`config.mk`:
```
export PLATFORM = ihp-sg13g2
export DESIGN_NAME = ssp_cmd_master
export DESIGN_NICKNAME = d
export VERILOG_FILES = /design/src/rtl/ssp_cmd_pkg.sv /design/src/rtl/ssp_cmd_fifo.sv /design/src/rtl/ssp_cmd_master.sv
export SDC_FILE = /design/constraint.sdc
export NUM_CORES = 1
export LEC_CHECK = 0
export ABC_AREA = 1
export BUFFER_PORTS_ARGS = -buffer_cell sg13g2_buf_4
export CAP_MARGIN = 5
export CORE_UTILIZATION = 40
export DETAILED_ROUTE_END_ITERATION = 8
export HOLD_SLACK_MARGIN = 0.12
export PLACE_DENSITY = 0.64
export SKIP_LAST_GASP = 1
export SLEW_MARGIN = 10
export SYNTH_ARGS = -nofsm -noshare
export SYNTH_HDL_FRONTEND = slang
export SYNTH_SLANG_ARGS = --single-unit
```
`constraint.sdc`:
```
create_clock -name Clk -period 1.8 [get_ports Clk]
set_clock_uncertainty 0.2 [all_clocks]
set_input_delay 0.09 -clock Clk [delete_from_list [all_inputs] [get_ports Clk]]
set_output_delay 0.09 -clock Clk [all_outputs]
set_load 0.01 [all_outputs]
```
`src/rtl/ssp_cmd_pkg.sv`:
```
// Shared types and constants for the SSP command master and its command FIFO.
package ssp_cmd_pkg;

    localparam int unsigned SSP_DATA_W = 12;
    localparam int unsigned SSP_RA_W   = 3;

    typedef struct packed {
        logic [SSP_RA_W-1:0]   ra;
        logic                  wnr;
        logic [SSP_DATA_W-1:0] di;
    } ssp_cmd_t;

    typedef enum logic [1:0] {StIdle, StFrame, StGap} ssp_state_e;

endpackage

```
`src/rtl/ssp_cmd_fifo.sv`:
```
// Synchronous FIFO of SSP commands; full_o is registered from the next-state count.
module ssp_cmd_fifo
    import ssp_cmd_pkg::*;
#(
    parameter int unsigned Depth = 4,
    localparam int unsigned PtrW = $clog2(Depth),
    localparam int unsigned CntW = $clog2(Depth) + 1
) (
    input  logic            clk_i,
    input  logic            rst_i,
    input  logic            push_i,
    input  ssp_cmd_t        wdata_i,
    input  logic            pop_i,
    output ssp_cmd_t        rdata_o,
    output logic            full_o,
    output logic            empty_o,
    output logic [CntW-1:0] count_o
);

    ssp_cmd_t        mem_q [Depth];
    logic [PtrW-1:0] wr_ptr_q, rd_ptr_q;
    logic [CntW-1:0] count_q, count_d;
    logic            full_q;

    always_comb begin
        count_d = count_q;
        if (push_i && !pop_i) begin
            count_d = count_q + CntW'(1);
        end else if (pop_i && !push_i) begin
            count_d = count_q - CntW'(1);
        end
    end

    always_ff @(posedge clk_i or posedge rst_i) begin
        if (rst_i) begin
            wr_ptr_q <= '0;
            rd_ptr_q <= '0;
            count_q  <= '0;
            full_q   <= 1'b0;
        end else begin
            if (push_i) wr_ptr_q <= wr_ptr_q + PtrW'(1);
            if (pop_i)  rd_ptr_q <= rd_ptr_q + PtrW'(1);
            count_q <= count_d;
            full_q  <= (count_d == CntW'(Depth));
        end
    end

    // Storage needs no reset: pointers alone define what is valid.
    always_ff @(posedge clk_i) begin
        if (push_i) mem_q[wr_ptr_q] <= wdata_i;
    end

    assign rdata_o = mem_q[rd_ptr_q];
    assign full_o  = full_q;
    assign empty_o = (count_q == '0);
    assign count_o = count_q;

endmodule

```
`src/rtl/ssp_cmd_master.sv`:
```
// SSP bus master: queues register commands and plays each out as one SSP frame,
// returning read data on a valid/ready response channel.
module ssp_cmd_master
    import ssp_cmd_pkg::*;
#(
    parameter int unsigned FIFO_DEPTH = 4,
    parameter int unsigned FRAME_LEN  = 16,
    parameter int unsigned GAP_LEN    = 2
) (
    input  logic                  Clk,
    input  logic                  Rst,
    input  logic                  cmd_valid,
    output logic                  cmd_ready,
    input  logic [SSP_RA_W-1:0]   cmd_ra,
    input  logic                  cmd_wnr,
    input  logic [SSP_DATA_W-1:0] cmd_di,
    output logic                  rsp_valid,
    input  logic                  rsp_ready,
    output logic [SSP_DATA_W-1:0] rsp_do,
    output logic [SSP_RA_W-1:0]   rsp_ra,
    output logic                  SSP_SSEL,
    output logic                  SSP_SOF,
    output logic                  SSP_EOC,
    output logic [SSP_RA_W-1:0]   SSP_RA,
    output logic                  SSP_WnR,
    output logic [SSP_DATA_W-1:0] SSP_DI,
    input  logic [SSP_DATA_W-1:0] SSP_DO,
    output logic                  busy
);

    localparam int unsigned CntW   = $clog2(FIFO_DEPTH) + 1;
    localparam int unsigned TimMax = (FRAME_LEN > GAP_LEN) ? FRAME_LEN : GAP_LEN;
    localparam int unsigned TimW   = $clog2(TimMax) + 1;
    localparam logic [TimW-1:0] FrameLast = TimW'(FRAME_LEN - 1);
    localparam logic [TimW-1:0] GapLast   = TimW'(GAP_LEN - 1);

    ssp_state_e      state_q;
    logic [TimW-1:0] tim_q;
    logic            run_q;
    ssp_cmd_t        push_cmd, head;
    logic            push, pop, rsp_free, fifo_full, fifo_empty;
    logic [CntW-1:0] fifo_count;

    assign push_cmd  = '{ra: cmd_ra, wnr: cmd_wnr, di: cmd_di};
    // run_q holds ready low until the first clock after reset release.
    assign cmd_ready = run_q && !fifo_full;
    assign push      = cmd_valid && cmd_ready;
    assign rsp_free  = !rsp_valid || rsp_ready;
    assign pop       = (state_q == StIdle) && !fifo_empty && (head.wnr || rsp_free);
    assign busy      = (fifo_count != '0) || (state_q != StIdle);

    ssp_cmd_fifo #(
        .Depth (FIFO_DEPTH)
    ) u_fifo (
        .clk_i   (Clk),
        .rst_i   (Rst),
        .push_i  (push),
        .wdata_i (push_cmd),
        .pop_i   (pop),
        .rdata_o (head),
        .full_o  (fifo_full),
        .empty_o (fifo_empty),
        .count_o (fifo_count)
    );

    always_ff @(posedge Clk or posedge Rst) begin
        if (Rst) begin
            state_q   <= StIdle;
            tim_q     <= '0;
            run_q     <= 1'b0;
            SSP_SSEL  <= 1'b0;
            SSP_SOF   <= 1'b0;
            SSP_EOC   <= 1'b0;
            SSP_RA    <= '0;
            SSP_WnR   <= 1'b0;
            SSP_DI    <= '0;
            rsp_valid <= 1'b0;
            rsp_do    <= '0;
            rsp_ra    <= '0;
        end else begin
            run_q <= 1'b1;
            unique case (state_q)
                StIdle: begin
                    if (pop) begin
                        state_q  <= StFrame;
                        tim_q    <= '0;
                        SSP_SSEL <= 1'b1;
                        SSP_SOF  <= 1'b1;
                        SSP_RA   <= head.ra;
                        SSP_WnR  <= head.wnr;
                        SSP_DI   <= head.wnr ? head.di : '0;
                    end
                end
                StFrame: begin
                    SSP_SOF <= 1'b0;
                    if (tim_q == FrameLast) begin
                        state_q  <= StGap;
                        tim_q    <= '0;
                        SSP_SSEL <= 1'b0;
                        SSP_EOC  <= 1'b0;
                    end else begin
                        tim_q   <= tim_q + TimW'(1);
                        SSP_EOC <= (tim_q + TimW'(1) == FrameLast);
                    end
                end
                StGap: begin
                    if (tim_q == GapLast) begin
                        state_q <= StIdle;
                        tim_q   <= '0;
                    end else begin
                        tim_q <= tim_q + TimW'(1);
                    end
                end
                default: state_q <= StIdle;
            endcase

            // Read data is sampled at the edge closing the EOC cycle.
            if (state_q == StFrame && tim_q == FrameLast && !SSP_WnR) begin
                rsp_valid <= 1'b1;
                rsp_do    <= SSP_DO;
                rsp_ra    <= SSP_RA;
            end else if (rsp_valid && rsp_ready) begin
                rsp_valid <= 1'b0;
            end
        end
    end

endmodule

```
==> impl_metrics.yaml <==
status:
  status: "finished, violations left"
  violations: "max-fanout violations"
cts:
  cts_made_buffers: 49
  cts_tree: "built"
  cts.htree.levels: 5
  clkTransAtPathRegs_ns: 0.02
  insertion_delay_ns: 0.37
  cts.sink_count: 115
  cts-root-buf: "buf_8"
  cts_buffer_depth: 3
timing:
  fmax_mhz: 594
  fin_crit_ns: 1.68
  setup_tns_ns: 0
  slew_viol_final: 0
  fin_crit_sh_pct: 93.5
  drv_fanout: 1
  hold_viol: 0
  worst_slew_pin_slew_ns: 0.355
  max_slew_margin_pct: 85.8
  finalSetupViolCount: 0
  setup_ws_ns: 0.117
  rsz0062_at_grt: "no"
yosys:
  synth_area_leaders: "dfrbpq_1 60%, nand2_1 8.4%, o21ai_1 8.3%, a21oi_1 4.0%, inv_1 3.4%"
  yosys.area.top_type: "dfrbpq_1"
  synth_mux_area_share_pct: 2.52
  post_synth.cell_area_avg_um2: 17.2
  synth_seq_cells: 115
  synth_warnings: 1
  synth_compound_area_share_pct: 14.5
  synth-simple-area-share_pct: 14.8
  yosys.cell_types.count: 29
  ys_seq_area_share_pct: 60.3
  synth-xor-area-share_pct: 0.776
  netlist.area_leader.share_pct: 60.3
  synth_ff_type: "dfrbpq_1"
  syn_inst: 543
  synth_area_um2: 9350
  synth_comb_area_leader: "simple AND/OR/NAND/NOR gates"
routing:
  postRouteAntennaNets: 0
  wirelength_um: 19700
  viasPerCell: 5.26
  vias: 4616
  drc_errors: 0
  drtPass1Iterations: 4
  drt_iter0_drc: 231
  wire_per_inst_um: 22.5
setup_path:
  cp.required_ns: 1.84
  reg2reg_from: "run_q$_DFF_PP0_"
  crit_start: "run_q$_DFF_PP0_"
  critical_path_class: "reg2reg"
  reg2reg_to: "u_fifo.mem_q[2][1]$_DFFE_PP_"
  cp.arrival_ns: 1.72
  critPathCaptureType: "flip-flop"
  cp_max_fo: 8
  rr_worst_depth: 9
  cp-endpoint: "u_fifo.mem_q[2][1]$_DFFE_PP_"
  start_kind: "flip-flop"
  ff2ff_setup_slack_ns: 0.12
power:
  power.density_nw_per_um2: 861
  p_leak_uw: 0.670
  max-vdd-ir-drop_mv: 8.39
grt:
  first_global_vias: 4811
  antenna_found_initial: 0
  grt.overflow.total: 0
  grt_max_degree: 17
  grt_use_total_pct: 7.66
  grt_pass1_wl_um: 31400
cells_and_area:
  design_area_um2: 14400
  drive_gt1_share_pct: 17.1
  area_growth_pct: 54.5
  final_cell_mix: "121 x dlygate4sd3_1, 115 x dfrbpq_1, 108 x nand2_1"
  final_common_cell: "dlygate4sd3_1"
  finalNetCount: 899
  final_core_util_pct: 62.8
  diodes: 0
floorplan:
  floorplan.initialDensity_pct: 40.6
  row_count: 40
  coreArea_um2: 23000
  die_area_um2: 35300
  fp.dieH_um: 188
  num_io_pins: 69
  tap_cells: 0
  die_x_um: 188
hold_path:
  min_path_type: "reg2reg"
place:
  hpwl_um: 13100
  pre_cts_slack_ns: 0.306
  place_congestion: 0.534
  place_area_um2: 10900
  io_buffers: 68
job:
  maxCapViolCount: 0
-- where the power goes --
| part | total, uW | internal (uW) | switching (uW) |
|---|---|---|---|
| combinational | 3330 | 1810 | 1510 |
| clock | 3670 | 2650 | 1020 |
| sequential | 5430 | 5020 | 418 |
-- routing by layer --
metal | GRT usage [%] | wire (um) | vias to the layer above
Metal1 | - | - | 2469
Metal2 | 19.6 | 10800 | 2078
Metal3 | 11.9 | 8610 | 67
Metal4 | 0.101 | 348 | 2
Metal5 | 0 | 14 | -
-- per-stage QoR --
| step | hold WS, ns | total power, uW | instances |
|---|---|---|---|
| floorplan | -0.0106 | 6920 | 607 |
| global placement | 0.0609 | 7800 | 692 |
| detailed placement | 0.0626 | 7850 | 692 |
| CTS | 0.120 | 12400 | 875 |
| global route | 0.128 | 13000 | 878 |
| finish | 0.117 | 12400 | 878 |
-- critical path, cell delays in order, from the launching register on --
cell and delay (ns):
dfrbpq_1 0.17, nor2b_2 0.12, nand2_2 0.13, nor3_2 0.15, buf_8 0.11, buf_8 0.08, buf_1 0.09, nor2_1 0.05
a21oi_1 0.07, dlygate4sd3_1 0.39
-- registers in the layout, indices dropped and copies added (netlist names), 3 cells and up --
signal          count
SSP_DI             12
SSP_RA              3
rsp_do             12
rsp_ra              3
tim_q               5
u_fifo.count_o      3
u_fifo.mem_q       64
-- repair_timing --
item / in CTS / in global routing
resized for setup: 0 / 3
hold buffers: 121 / 0
setup buffers: 0 / 3
endpoints found under the setup margin: 0 / 5
hold endpoints to repair: 114 / 0
-- cells in the mapped netlist, types with 5 or more instances --
master      n
dfrbpq_1  115
nand2_1   108
o21ai_1    86
inv_1      58
a21oi_1    41
nor2_1     24
buf_2      18
a22oi_1    15
mux2_1     13
nand3_1    11
nand2_2    10
buf_1       7
nor2_2      6
xnor2_1     5
-- kinds of logic (layout without fill, tap and decap cells) --
kind of cell | Yosys count | count (layout)
other | 1 | 65
XOR/XNOR | 5 | 5
buffers and inverters | 91 | 362
AO/OA/AOI/OAI | 145 | 145
multiplexers | 13 | 13
AND/OR/NAND/NOR | 173 | 173
flip-flops | 115 | 115
-- worst min-delay path by stage --
stage	from	to	slack [ns]	cells past startpoint
2_1_floorplan	cmd_wnr	u_fifo.mem_q[2][12]$_DFFE_PP_	-0.01	2
6_report	SSP_DI[5]$_DFFE_PP0P_	SSP_DI[5]$_DFFE_PP0P_	0.12	2
3_3_place_gp	cmd_wnr	u_fifo.mem_q[2][12]$_DFFE_PP_	0.06	3
5_1_grt	SSP_DI[6]$_DFFE_PP0P_	SSP_DI[6]$_DFFE_PP0P_	0.13	2
4_1_cts	SSP_EOC$_DFFE_PP0P_	SSP_EOC$_DFFE_PP0P_	0.12	1
3_5_place_dp	cmd_ra[2]	u_fifo.mem_q[2][15]$_DFFE_PP_	0.06	3
-- layout make-up --
class                   count  area [um2]
repair buffers            237        3350
inverters                  63         363
tie cells                  65         472
multi-input cells         336        3050
clock inverters            13        70.8
fillers                  1136        8560
clock buffers              49        1500
flip-flops and latches    115        5630
Power figures use the tool's default switching activity.
